[config.mk]
export PLATFORM = asap7
export DESIGN_NAME = xaddrgen_2d
export DESIGN_NICKNAME = d
export VERILOG_FILES = /design/src/rtl/xaddrgen_2d.sv
export SDC_FILE = /design/constraint.sdc
export NUM_CORES = 1
export LEC_CHECK = 0
export BUFFER_PORTS_ARGS = -buffer_cell BUFx2_ASAP7_75t_R
export CAP_MARGIN = 10
export CORE_MARGIN = 1.5
export CORE_UTILIZATION = 29
export CORNER = BC
export DETAILED_ROUTE_END_ITERATION = 8
export PLACE_DENSITY_LB_ADDON = 0.08
export RECOVER_POWER = 50
export SLEW_MARGIN = 5
export SYNTH_ARGS = -nofsm -noshare
export SYNTH_HDL_FRONTEND = slang
export SYNTH_SLANG_ARGS = --single-unit
export TNS_END_PERCENT = 5
[constraint.sdc]
# times in ps, capacitances in fF
create_clock -name clk_i -period 800 [get_ports clk_i]
set_input_delay 40 -clock clk_i [delete_from_list [all_inputs] [get_ports clk_i]]
set_output_delay 40 -clock clk_i [all_outputs]
set_load 5 [all_outputs]
[src/rtl/xaddrgen_2d.sv]
// Two-level nested-loop address generator: inner duty/period loop, middle
// loop of iterations_i periods, outer loop of iterations2_i blocks. Drives a
// registered address/enable pair with ready backpressure and a last marker.
module xaddrgen_2d #(
  parameter int MEM_ADDR_W = 10,
  parameter int PERIOD_W   = 10,
  parameter int ITER_W     = 10
) (
  input  logic                         clk_i,
  input  logic                         rst_n_i,
  input  logic                         init_i,
  input  logic                         run_i,
  input  logic                         ready_i,
  input  logic        [ITER_W-1:0]     iterations_i,
  input  logic        [ITER_W-1:0]     iterations2_i,
  input  logic        [PERIOD_W-1:0]   period_i,
  input  logic        [PERIOD_W-1:0]   duty_i,
  input  logic        [PERIOD_W-1:0]   delay_i,
  input  logic        [MEM_ADDR_W-1:0] start_i,
  input  logic signed [MEM_ADDR_W-1:0] incr_i,
  input  logic signed [MEM_ADDR_W-1:0] shift_i,
  input  logic signed [MEM_ADDR_W-1:0] shift2_i,
  output logic        [MEM_ADDR_W-1:0] addr_o,
  output logic                         mem_en_o,
  output logic                         last_o,
  output logic                         done_o
);

  localparam logic [PERIOD_W-1:0] ONE_P = {{(PERIOD_W-1){1'b0}}, 1'b1};
  localparam logic [ITER_W-1:0]   ONE_I = {{(ITER_W-1){1'b0}}, 1'b1};

  typedef enum logic [1:0] {IDLE, DLY, RUN} state_t;

  // A zero period length means a one-cycle period.
  function automatic logic [PERIOD_W-1:0] min1_p(input logic [PERIOD_W-1:0] v);
    return (v == '0) ? ONE_P : v;
  endfunction

  // A zero iteration count means a single iteration.
  function automatic logic [ITER_W-1:0] min1_i(input logic [ITER_W-1:0] v);
    return (v == '0) ? ONE_I : v;
  endfunction

  // Duty can never exceed the (effective) period.
  function automatic logic [PERIOD_W-1:0] clamp_duty(input logic [PERIOD_W-1:0] d,
                                                     input logic [PERIOD_W-1:0] p);
    return (d > p) ? p : d;
  endfunction

  state_t state, state_nxt;

  logic        [MEM_ADDR_W-1:0] addr_q, addr_nxt;
  logic                         mem_en_q, mem_en_nxt;
  logic                         last_q, last_nxt;
  logic                         done_q, done_nxt;
  logic        [PERIOD_W-1:0]   per_cnt, per_nxt;
  logic        [PERIOD_W-1:0]   dly_cnt, dly_nxt;
  logic        [ITER_W-1:0]     iter_cnt, iter_nxt;
  logic        [ITER_W-1:0]     iter2_cnt, iter2_nxt;

  logic        [PERIOD_W-1:0]   eff_period, eff_duty;
  logic        [ITER_W-1:0]     eff_iter, eff_iter2;
  logic                         period_end, block_end, run_end;
  logic                         first_en, first_last;
  logic signed [MEM_ADDR_W-1:0] step;

  assign eff_period = min1_p(period_i);
  assign eff_duty   = clamp_duty(duty_i, eff_period);
  assign eff_iter   = min1_i(iterations_i);
  assign eff_iter2  = min1_i(iterations2_i);

  assign period_end = (per_cnt == eff_period);
  assign block_end  = period_end && (iter_cnt == eff_iter);
  assign run_end    = block_end && (iter2_cnt == eff_iter2);

  // Outputs for the first RUN cycle, where all counters equal 1.
  assign first_en   = (eff_duty != '0);
  assign first_last = (eff_period == ONE_P) && (eff_iter == ONE_I) && (eff_iter2 == ONE_I);

  // Address step for the current cycle; two's-complement wrap is intended.
  assign step = (mem_en_q   ? incr_i   : '0)
              + (period_end ? shift_i  : '0)
              + (block_end  ? shift2_i : '0);

  // State register.
  always_ff @(posedge clk_i or negedge rst_n_i) begin
    if (!rst_n_i) state <= IDLE;
    else          state <= state_nxt;
  end

  // Next-state, counter and output computation; ready_i low holds everything.
  always_comb begin
    state_nxt  = state;
    addr_nxt   = addr_q;
    mem_en_nxt = mem_en_q;
    last_nxt   = last_q;
    done_nxt   = done_q;
    per_nxt    = per_cnt;
    dly_nxt    = dly_cnt;
    iter_nxt   = iter_cnt;
    iter2_nxt  = iter2_cnt;
    unique case (state)
      IDLE: begin
        if (run_i && ready_i) begin
          addr_nxt  = start_i;
          per_nxt   = ONE_P;
          iter_nxt  = ONE_I;
          iter2_nxt = ONE_I;
          done_nxt  = 1'b0;
          if (delay_i == '0) begin
            state_nxt  = RUN;
            mem_en_nxt = first_en;
            last_nxt   = first_last;
          end else begin
            state_nxt = DLY;
            dly_nxt   = delay_i;
          end
        end else if (init_i) begin
          addr_nxt  = start_i;
          per_nxt   = ONE_P;
          dly_nxt   = ONE_P;
          iter_nxt  = ONE_I;
          iter2_nxt = ONE_I;
        end
      end
      DLY: begin
        if (ready_i) begin
          if (dly_cnt <= ONE_P) begin
            state_nxt  = RUN;
            per_nxt    = ONE_P;
            mem_en_nxt = first_en;
            last_nxt   = first_last;
          end else begin
            dly_nxt = dly_cnt - ONE_P;
          end
        end
      end
      RUN: begin
        if (ready_i) begin
          addr_nxt = addr_q + step;
          if (run_end) begin
            if (run_i) begin
              // Seamless chained run: no delay, done_o stays low.
              addr_nxt   = start_i;
              per_nxt    = ONE_P;
              iter_nxt   = ONE_I;
              iter2_nxt  = ONE_I;
              mem_en_nxt = first_en;
              last_nxt   = first_last;
            end else begin
              state_nxt  = IDLE;
              done_nxt   = 1'b1;
              mem_en_nxt = 1'b0;
              last_nxt   = 1'b0;
            end
          end else begin
            per_nxt    = period_end ? ONE_P : per_cnt + ONE_P;
            iter_nxt   = block_end ? ONE_I : (period_end ? iter_cnt + ONE_I : iter_cnt);
            iter2_nxt  = block_end ? iter2_cnt + ONE_I : iter2_cnt;
            mem_en_nxt = (per_nxt <= eff_duty);
            last_nxt   = (per_nxt == eff_period) && (iter_nxt == eff_iter) &&
                         (iter2_nxt == eff_iter2);
          end
        end
      end
      default: state_nxt = IDLE;
    endcase
  end

  // Datapath and output registers.
  always_ff @(posedge clk_i or negedge rst_n_i) begin
    if (!rst_n_i) begin
      addr_q    <= '0;
      mem_en_q  <= 1'b0;
      last_q    <= 1'b0;
      done_q    <= 1'b1;
      per_cnt   <= '0;
      dly_cnt   <= '0;
      iter_cnt  <= '0;
      iter2_cnt <= '0;
    end else begin
      addr_q    <= addr_nxt;
      mem_en_q  <= mem_en_nxt;
      last_q    <= last_nxt;
      done_q    <= done_nxt;
      per_cnt   <= per_nxt;
      dly_cnt   <= dly_nxt;
      iter_cnt  <= iter_nxt;
      iter2_cnt <= iter2_nxt;
    end
  end

  assign addr_o   = addr_q;
  assign mem_en_o = mem_en_q;
  assign last_o   = last_q;
  assign done_o   = done_q;

endmodule

Word-level counts from Yosys, hierarchy flattened
Index checks and enable logic that the tools add are counted.
Cells by class
  order comparisons: 3
  reductions and logical operators: 23
  mux-type cells: 65
  eq/ne operators: 22
  add/sub/neg operators: 7
Operators with widths (count)
  2-to-1 mux 10 bit: 31
  one-hot mux 10 bit (2 select lines): 4
  == test 10 bit: 6
  logical NOT 10 bit: 4
  adder 10 x 1 -> 10 bit, second input constant: 3
  adder 10 bit: 3
  == test 10 x 1 -> 1 bit, second input constant: 3
  one-hot mux 10 bit (3 select lines): 1
  2-to-1 mux 1 bit: 18
  AND reduction 6 bit: 3
  inequality test 2 bit, second input constant: 8
  2-to-1 mux 2 bit: 7
  greater-than comparator 10 bit: 1
  less-or-equal comparator 10 x 1 -> 1 bit, second input constant: 1
  less-or-equal comparator 10 bit: 1
  AND reduction 5 bit: 2
  nonzero test 10 bit: 1
  subtractor 10 x 1 -> 10 bit, second input constant: 1
  inequality test 3 bit, second input constant: 3
  logical AND 1 bit: 7
  one-hot mux 1 bit (3 select lines): 2
  one-hot mux 2 bit (3 select lines): 1
  AND reduction 4 bit: 1
  nonzero test 2 bit: 2
  other kinds (6): 6
Word-level totals
  register bits: 55
  input port bits: 95

Logic depth before layout (Yosys ltp)
Gate-level depths: netlist of the first run.
  depth in word-level cells: 11
  gate-level depth with buffers: 23

Least setup slack after synthesis of the first run
OpenSTA, ideal clock, no wires.
  path kind: input-to-reg
  from: input period_i[7]
  to: register addr_q[9] (netlist: addr_o[9])
  setup slack: 246.2 ps
  required time: 784.9 ps
  buffers on the path: 3
  stages: 22
  arrival time: 538.7 ps
  setup time: 15.1 ps
  cell sequence: BUFx6f OR4x1 OA31x2 XNOR2x2 AND2x2 BUFx2 BUFx2 NAND2x1 FAx1 FAx1 INVx1 AND2x2 FAx1 MAJx2 MAJx2 MAJx2 MAJx2 MAJx2 MAJx2 XNOR2x2 OA211x2 AOI21x1
Between the ends
  longest elaborated chain between the ends: 11
  elaborated cells on any way between the ends: 14
  classes of those cells: add/sub (3); eq/ne (1); mux (7); reduce/logical (3)
Ends and longest elaborated chain
  start, declared: RTL line 16  | input logic [PERIOD_W-1:0] period_i,
  logical NOT 10 bit: RTL line 36  | return (v == '0) ? ONE_P : v;
  2-to-1 mux 10 bit *: RTL line 36
  == test 10 bit *: RTL line 72  | assign period_end = (per_cnt == eff_period);
  2-to-1 mux 10 bit or logical AND 1 bit (tied branches): RTL line 82, 73
  adder 10 bit or 2-to-1 mux 10 bit (tied branches): RTL line 82, 83
  adder 10 bit: RTL line 83  | + (block_end ? shift2_i : '0);
  adder 10 bit: RTL line 140  | addr_nxt = addr_q + step;
  2-to-1 mux 10 bit: RTL line 142  | if (run_i) begin
  2-to-1 mux 10 bit *: RTL line 141  | if (run_end) begin
  2-to-1 mux 10 bit *: RTL line 139  | if (ready_i) begin
  one-hot mux 10 bit (2 select lines) *: RTL line 102  | unique case (state)
  end signal, assigned: RTL line 182  | addr_q <= addr_nxt;
  end, declared: RTL line 52  | logic [MEM_ADDR_W-1:0] addr_q, addr_nxt;
Mark *: on every way between the ends. The rest lies on a longest branch, timed or not. The select of a mux whose other input is x is not followed.
A chain may end at the register's enable or synchronous reset.

Worst setup path in the final report of the first run
  from: register per_cnt[1]
  to: register addr_q[9] (netlist: addr_o[9])
Between the ends
  longest elaborated chain between the ends: 9
  elaborated cells on any way between the ends: 12
  classes of those cells: add/sub (3); eq/ne (1); mux (6); reduce/logical (2)
Ends and longest elaborated chain
  start, declared: RTL line 56  | logic [PERIOD_W-1:0] per_cnt, per_nxt;
  start signal, assigned: RTL line 186  | per_cnt <= per_nxt;
  == test 10 bit *: RTL line 72
  2-to-1 mux 10 bit or logical AND 1 bit (tied branches): RTL line 82, 73
  adder 10 bit or 2-to-1 mux 10 bit (tied branches): RTL line 82, 83
  adder 10 bit: RTL line 83
  adder 10 bit: RTL line 140
  2-to-1 mux 10 bit: RTL line 142
  2-to-1 mux 10 bit *: RTL line 141
  2-to-1 mux 10 bit *: RTL line 139
  one-hot mux 10 bit (2 select lines) *: RTL line 102
Marked as above.

==> run summary, run 1 <==
============================================================================================
Overall die area ..............................................................    455 sq um
Dpl cells .....................................................................         1051
Post-Route WL ................................................................. 2700 microns
Cell internal power dissipation ...............................................       369 uW
Avg Cell Area, Syn ............................................................  0.123 sq um
Worst Tran Pin Value ..........................................................       149 ps
Complex-gate fraction of the synthesized area .................................        23.4%
Count of vias placed by the detailed router ...................................         7720
Fraction of power consumed by combinational cells .............................        66.7%
Port buffer count .............................................................          107
Total number of clock tree sinks ..............................................           55
Overflow after GRT ............................................................            0
Average wire per standard cell ................................................ 2.54 microns
Amount of wire on M4 after detailed routing ...................................  135 microns
CP Max Fanout .................................................................           23
Final estimated routing congestion in global placement ........................        0.562
Combinational family with the most area after synthesis ....................... simple AND/OR/NAND/NOR gates
Final hold viol count .........................................................            0
Type of the worst setup path .................................................. register to register
Number of placement rows ......................................................           67
Worst hold path type .......................................................... primary input to asynchronous set/reset pin
DPL Wire Length ............................................................... 2140 microns
Place WS ......................................................................       226 ps
Number of global-route vias before repair .....................................         7066
Portion of total power attributed to sequential cells .........................        24.3%
Clock Pin Slew Worst Setup and Hold Paths .....................................        26 ps
Horizontal die dimension ...................................................... 21.3 microns
Top library cells by usage in the layout, fill and taps aside ................. BUFx2_ASAP7_75t_R (111), INVx1_ASAP7_75t_R (90), AO21x1_ASAP7_75t_R (75)
P_sw ..........................................................................       306 uW
Number of levels the H-tree was split into ....................................            2
Fmax ..........................................................................     1710 MHz
Mapped Area ...................................................................   97.5 sq um
Number of standard cells after synthesis ......................................          793
Worst slew slack as a fraction of its limit ...................................        53.6%
Core area .....................................................................    331 sq um
Total setup violations reported at the end of the flow ........................            0
Kind of capture point of the worst setup path .................................     register
Worst-skew pair later-pin latency .............................................        50 ps
Count of antenna diodes in the layout .........................................            0
Data arrival, critical path ...................................................       619 ps
Num ports .....................................................................          108
Via/cell ratio ................................................................         7.27
M2 layer wirelength in the final routing ...................................... 1270 microns
Worst clock skew ..............................................................      6.43 ps
Iteration count of the initial detailed-routing pass ..........................            4
YS warnings ...................................................................            1
Wire length of the first global-routing pass .................................. 4090 microns
Layout filler cell count ......................................................         1726
Final #Nets ...................................................................         1041
Total length of routed M3 wires ............................................... 1240 microns
Overall Global Routing Usage ..................................................        7.01%
Fraction of final layout cells sized beyond drive strength 1 ..................        37.3%
Max-cap viol count ............................................................            0
Number of buffers added for setup after CTS ...................................            0
Largest buffer count on any clock path ........................................            2
Clock Tree Root ............................................................... BUFx4_ASAP7_75t_R
Power density over the cells .................................................. 6170 nW/um^2
Primary flip-flop cell chosen by synthesis mapping ............................ DFFASRHQNx1_ASAP7_75t_R
Basic-gate share of the synthesized area counting and, or, nand and nor cells .        26.1%
Post-synthesis share of cell area spent on xor and xnor gates .................        15.9%
Seq/Total Area, Yosys .........................................................        21.4%
Effective utilization at floorplan ............................................        29.4%
Outcome ....................................................................... finished, final reports clean
Area growth, synth to finish ..................................................        12.4%
Switching part of the total power .............................................        45.3%
Remaining design rule violation count .........................................            0
Unrepaired setup endpoints after global routing ...............................        false
Tmin final ....................................................................       583 ps
Total chip power ..............................................................       676 uW
Die Y ......................................................................... 21.3 microns
Adder-Cell Fraction of Synth Area .............................................        5.73%
Post-route insts no fill ......................................................         1062
DRC marker count from the first detailed-route iteration ......................          131
CTS Hold Buffers Added ........................................................            1
Number of different library cells in the post-synthesis netlist ...............           44
Yosys reg bits ................................................................           55
Crit start category ...........................................................     register
LEAKAGE .......................................................................    0.0661 uW
Clock tree from TritonCTS .....................................................        built
Worst path required time ......................................................       835 ps
Async SR Flop Fraction ........................................................         100%
Post-cts gate resize count ....................................................            0
Number of buffers created by CTS ..............................................            5
Most common library cell in the layout ignoring fill and taps ................. BUFx2_ASAP7_75t_R
Setup TNS Final ...............................................................         0 ps
Clock network fraction of total power .........................................         9.0%
Final Max Tran Viols ..........................................................            0
Post-route setup slack ........................................................       217 ps
ANT nets after route ..........................................................            0
Final period util .............................................................        72.9%
Worst supply voltage drop on vdd ..............................................      1360 uV
Pin count of the biggest net entering global routing ..........................           36
============================================================================================
## worst max-delay path, cell delays in order (launching register included)
cell,delay [ps]
DFFASRHQNx1_ASAP7_75t_R,78
XNOR2x2_ASAP7_75t_R,35
OR3x1_ASAP7_75t_R,24
NOR3x1_ASAP7_75t_R,28
AND2x2_ASAP7_75t_R,50
NAND2x1_ASAP7_75t_R,16
FAx1_ASAP7_75t_R,52
FAx1_ASAP7_75t_R,40
INVx1_ASAP7_75t_R,13
AND2x2_ASAP7_75t_R,17
FAx1_ASAP7_75t_R,18
MAJx2_ASAP7_75t_R,27
MAJx2_ASAP7_75t_R,22
MAJx2_ASAP7_75t_R,21
MAJx2_ASAP7_75t_R,22
MAJx2_ASAP7_75t_R,21
MAJx2_ASAP7_75t_R,21
XNOR2x2_ASAP7_75t_R,19
OA211x2_ASAP7_75t_R,22
AOI21x1_ASAP7_75t_R,9
## per-stage QoR
stage,hold slack [ps],area [sq um],util (%)
floorplan,14.2,99.9,-
global placement,38.8,108,32.7
detailed placement,38.4,108,32.7
CTS,0.869,109,33.0
global route,9.46,110,33.1
finish,10.4,110,33.1
## kinds of logic (layout without fill, tap and decap cells)
logic type,after synthesis,in the layout
flops,55,55
xor+xnor,96,96
fa+ha+maj,32,32
compound gates,208,208
buf+inv,128,209
other cells,1,55
simple gates,273,273
## Yosys cell counts, types with 2 or more instances
library cell             number  area (sq um)
AND2x2_ASAP7_75t_R           40          3.50
AND3x1_ASAP7_75t_R           46          4.02
AND4x1_ASAP7_75t_R           13          1.33
AND5x1_ASAP7_75t_R            4         0.467
AO21x1_ASAP7_75t_R           75          6.56
AO221x1_ASAP7_75t_R           5         0.729
AO22x1_ASAP7_75t_R            4         0.525
AO32x1_ASAP7_75t_R            5         0.583
AOI21x1_ASAP7_75t_R          16          1.87
AOI22x1_ASAP7_75t_R           4         0.583
BUFx2_ASAP7_75t_R            25          1.82
BUFx3_ASAP7_75t_R             5         0.437
BUFx4f_ASAP7_75t_R            2         0.233
BUFx6f_ASAP7_75t_R            6         0.875
DFFASRHQNx1_ASAP7_75t_R      55          20.8
FAx1_ASAP7_75t_R             19          3.88
INVx1_ASAP7_75t_R            90          3.94
MAJx2_ASAP7_75t_R            13          1.71
NAND2x1_ASAP7_75t_R          52          4.55
NAND3x1_ASAP7_75t_R           3         0.481
NOR2x1_ASAP7_75t_R           19          1.66
NOR3x1_ASAP7_75t_R            5         0.802
OA211x2_ASAP7_75t_R          20          2.33
OA21x2_ASAP7_75t_R           36          3.67
OA22x2_ASAP7_75t_R            2         0.292
OA31x2_ASAP7_75t_R            4         0.875
OAI21x1_ASAP7_75t_R          29          3.38
OAI22x1_ASAP7_75t_R           3         0.437
OR2x2_ASAP7_75t_R            12          1.05
OR3x1_ASAP7_75t_R            43          3.76
OR3x2_ASAP7_75t_R             2         0.204
OR4x1_ASAP7_75t_R            25          2.55
OR5x1_ASAP7_75t_R             7         0.816
XNOR2x1_ASAP7_75t_R           4         0.700
XNOR2x2_ASAP7_75t_R          62          9.94
XOR2x2_ASAP7_75t_R           30          4.81
## power by group through the flow
stage / clock network [uW] / logic, uW / registers [uW]
6_report: 60.7 / 451 / 164
5_1_grt: 65.4 / 472 / 167
2_1_floorplan: 0 / 410 / 152
3_3_place_gp: 0 / 454 / 168
4_1_cts: 62.6 / 454 / 164
3_5_place_dp: 0 / 453 / 167
## sequential cells by signal, indices dropped and copies added (netlist names)
| signal | count |
|---|---|
| dly_cnt | 10 |
| done_o | 1 |
| per_cnt | 10 |
| mem_en_o | 1 |
| addr_o | 10 |
| iter_cnt | 10 |
| state | 2 |
| iter2_cnt | 10 |
| last_o | 1 |
## layer usage
layer	global-route usage (%)	part of all wire, %	vias up
M6	0	0	0
M2	18.0	47	4451
M1	-	-	2917
M7	0	0	-
M3	13.5	46	304
M4	1.39	5.0	48
M5	1.17	2.2	0
## worst paths after layout
check / cells after the start / slack, ps / startpoint / endpoint
setup / recovery: 19 / 217 / per_cnt[1] / addr_o[9]
hold / removal: 2 / 10 / rst_n_i / addr_o[0]
setup reg to reg: 19 / 217 / per_cnt[1] / addr_o[9]
hold reg to reg: 1 / 40 / dly_cnt[8] / dly_cnt[8]
max in group asynchronous: 3 / 697 / rst_n_i / state[0]
min in group clk_i: 3 / 12 / delay_i[1] / dly_cnt[1]
## cell type report
| class | count | area [sq um] | area share [%] |
|---|---|---|---|
| Clock inverter | 3 | 0.539 | 0.492 |
| Inverter | 90 | 3.94 | 3.59 |
| Clock buffer | 5 | 0.510 | 0.466 |
| Tie cell | 55 | 2.41 | 2.20 |
| Tap cell | 134 | 3.91 | 3.57 |
| Sequential cell | 55 | 20.8 | 19.0 |
| Timing Repair Buffer | 111 | 8.09 | 7.39 |
| Multi-Input combinational cell | 609 | 69.3 | 63.3 |
(Power assumes the default switching activity.)
==> run 2, diff against run 1 <==
==> constraint.sdc (replaced) <==
# times in ps, capacitances in fF
create_clock -name clk_i -period 560 [get_ports clk_i]
set_input_delay 28 -clock clk_i [delete_from_list [all_inputs] [get_ports clk_i]]
set_output_delay 28 -clock clk_i [all_outputs]
set_load 5 [all_outputs]
==> run summary, run 2 (synthesis results as in run 1) <==
============================================================================
Outcome ....................................................... finished, final reports clean
Max-cap viol count ............................................            0   unchanged
Num ports .....................................................          108   unchanged
Total number of clock tree sinks ..............................           55   unchanged
Final hold viol count .........................................            0   unchanged
Effective utilization at floorplan ............................        29.4%   unchanged
Portion of total power attributed to sequential cells .........        23.6%   -0.7 points
Via/cell ratio ................................................         7.30   +0.48%
DPL Wire Length ............................................... 2180 microns   +2.1%
Largest buffer count on any clock path ........................            2   unchanged
Overall Global Routing Usage ..................................        7.17%   +0.16 points
Worst slew slack as a fraction of its limit ...................        62.5%   +8.9 points
LEAKAGE .......................................................    0.0673 uW   +1.9%
Count of vias placed by the detailed router ...................         7859   +1.8%
Unrepaired setup endpoints after global routing ...............        false
Pin count of the biggest net entering global routing ..........           31   -14%
Clock network fraction of total power .........................         9.4%   +0.4 points
Number of placement rows ......................................           67   unchanged
Horizontal die dimension ...................................... 21.3 microns   unchanged
Final #Nets ...................................................         1055   +1.3%
P_sw ..........................................................       442 uW   +44%
Count of antenna diodes in the layout .........................            0   unchanged
Worst clock skew ..............................................      5.65 ps   -0.786 ps
Power density over the cells .................................. 8770 nW/um^2   +42%
Layout filler cell count ......................................         1758   +1.9%
Die Y ......................................................... 21.3 microns   unchanged
Number of levels the H-tree was split into ....................            2   unchanged
Iteration count of the initial detailed-routing pass ..........            3   -1
Clock Tree Root ............................................... BUFx4_ASAP7_75t_R
Total length of routed M3 wires ............................... 1280 microns   +3.2%
Worst supply voltage drop on vdd ..............................      1900 uV   +39%
Fraction of final layout cells sized beyond drive strength 1 ..        38.2%   +0.93 points
Remaining design rule violation count .........................            0   unchanged
Overflow after GRT ............................................            0   unchanged
Clock Pin Slew Worst Setup and Hold Paths .....................        30 ps   +4 ps
Fmax ..........................................................     1900 MHz   +11%
Utilization after layout ......................................        33.5%   +0.42 points
Register area .................................................   20.8 sq um   unchanged
ANT nets after route ..........................................            0   unchanged
DRC marker count from the first detailed-route iteration ......          192   +47%
Worst path required time ......................................       595 ps   -240 ps
Core area .....................................................    331 sq um   unchanged
Crit start category ...........................................     register
Amount of wire on M4 after detailed routing ...................  162 microns   +20%
Area of the multi-input gates .................................   69.3 sq um   unchanged
Most common library cell in the layout ignoring fill and taps . BUFx2_ASAP7_75t_R
Post-cts gate resize count ....................................            0   unchanged
Wire length of the first global-routing pass .................. 4160 microns   +1.8%
Cell internal power dissipation ...............................       531 uW   +44%
M2 layer wirelength in the final routing ...................... 1240 microns   -1.7%
Number of buffers created by CTS ..............................            5   unchanged
Final estimated routing congestion in global placement ........        0.571   +1.5%
Final period util .............................................        93.9%   +21 points
Worst Tran Pin Value ..........................................       120 ps   -28.4 ps
Worst-skew pair later-pin latency .............................        50 ps   about the same
Overall die area ..............................................    455 sq um   unchanged
Tmin final ....................................................       526 ps   -57.6 ps
Final Max Tran Viols ..........................................            0   unchanged
Top library cells by usage in the layout, fill and taps aside . BUFx2_ASAP7_75t_R (117), INVx1_ASAP7_75t_R (90), AO21x1_ASAP7_75t_R (75)
Area growth, synth to finish ..................................        13.8%
Worst hold path type .......................................... primary input to asynchronous set/reset pin
Kind of capture point of the worst setup path .................     register
Number of global-route vias before repair .....................         7154   +1.2%
Average wire per standard cell ................................ 2.55 microns   +0.42%
Fraction of power consumed by combinational cells .............        66.9%   +0.2 points
Data arrival, critical path ...................................       561 ps   -58 ps
Port buffer count .............................................          107   unchanged
CP Max Fanout .................................................           12   -48%
Worst hold slack across all endpoints .........................      1.09 ps   -9.27 ps
Setup TNS Final ...............................................         0 ps   unchanged
Post-Route WL ................................................. 2740 microns   +1.7%
Clock tree from TritonCTS .....................................        built
Type of the worst setup path .................................. register to register
Switching part of the total power .............................        45.4%   +0.078 points
Total setup violations reported at the end of the flow ........            0   unchanged
============================================================================
-- run 2: cell types whose count changed in the layout (fill, tap and decap cells not counted), sizes merged --
cell,delta
INV,-1
BUF,+14
CKINVDC,+1
-- run 2: final timing paths --
check                            from          to  slack, ps  cells past startpoint
setup / recovery           per_cnt[6]   addr_o[9]         34                     19
hold / removal                rst_n_i   addr_o[3]          1                      2
setup reg to reg           per_cnt[6]   addr_o[9]         34                     19
hold reg to reg            dly_cnt[8]  dly_cnt[8]         40                      1
max in group asynchronous     rst_n_i  dly_cnt[7]        467                      3
min in group clk_i         delay_i[2]  dly_cnt[2]          4                      3
-- run 2: power by group through the flow --
stage / Clock (uW) / Combinational [uW] / Sequential (uW)
floorplan: 0 / 585 / 217
global placement: 0 / 657 / 235
detailed placement: 0 / 655 / 234
CTS: 93.7 / 657 / 231
global route: 98.6 / 683 / 235
finish: 91.6 / 651 / 230
-- run 2: worst max-delay path, stage by stage (launching register included) --
cell,delay (ps)
DFFASRHQNx1_ASAP7_75t_R,63
XNOR2x2_ASAP7_75t_R,31
OR4x1_ASAP7_75t_R,30
NOR3x1_ASAP7_75t_R,14
AND2x2_ASAP7_75t_R,32
NAND2x1_ASAP7_75t_R,13
FAx1_ASAP7_75t_R,50
FAx1_ASAP7_75t_R,39
INVx1_ASAP7_75t_R,14
AND2x2_ASAP7_75t_R,17
FAx1_ASAP7_75t_R,18
MAJx2_ASAP7_75t_R,27
MAJx2_ASAP7_75t_R,22
MAJx2_ASAP7_75t_R,21
MAJx2_ASAP7_75t_R,22
MAJx2_ASAP7_75t_R,21
MAJx2_ASAP7_75t_R,20
XNOR2x2_ASAP7_75t_R,19
OA211x2_ASAP7_75t_R,22
AOI21x1_ASAP7_75t_R,9
-- run 2: layout make-up --
cell class / count / area share [%]
Inverter: 90 / 3.55
Tie cell: 55 / 2.17
Clock buffer: 5 / 0.460
Timing Repair Buffer: 125 / 8.32
Clock inverter: 3 / 0.723
Sequential cell: 55 / 18.8
Multi-Input combinational cell: 609 / 62.5
Tap cell: 134 / 3.52
-- run 2: routing by layer --
layer / share of wire [%] / track usage, %
M2: 45 / 18.2
M5: 2.2 / 1.26
M6: 0 / 0
M7: 0 / 0
M3: 47 / 13.8
M4: 5.9 / 1.64
-- run 2: repair_timing --
item,CTS,global route
setup endpoints to repair,0,0
endpoints found under the hold margin,30,1
hold buffers,8,1
setup buffers,0,0
-- run 2: metrics by stage --
stage               instance area [sq um]  setup WS [ps]  instances  total power [uW]
global route                          111           15.5       1076              1020
CTS                                   111           31.6       1075               982
global placement                      109           28.8       1059               892
detailed placement                    109           23.9       1059               889
floorplan                            99.9           7.06        847               802
finish                                111           34.2       1076               973
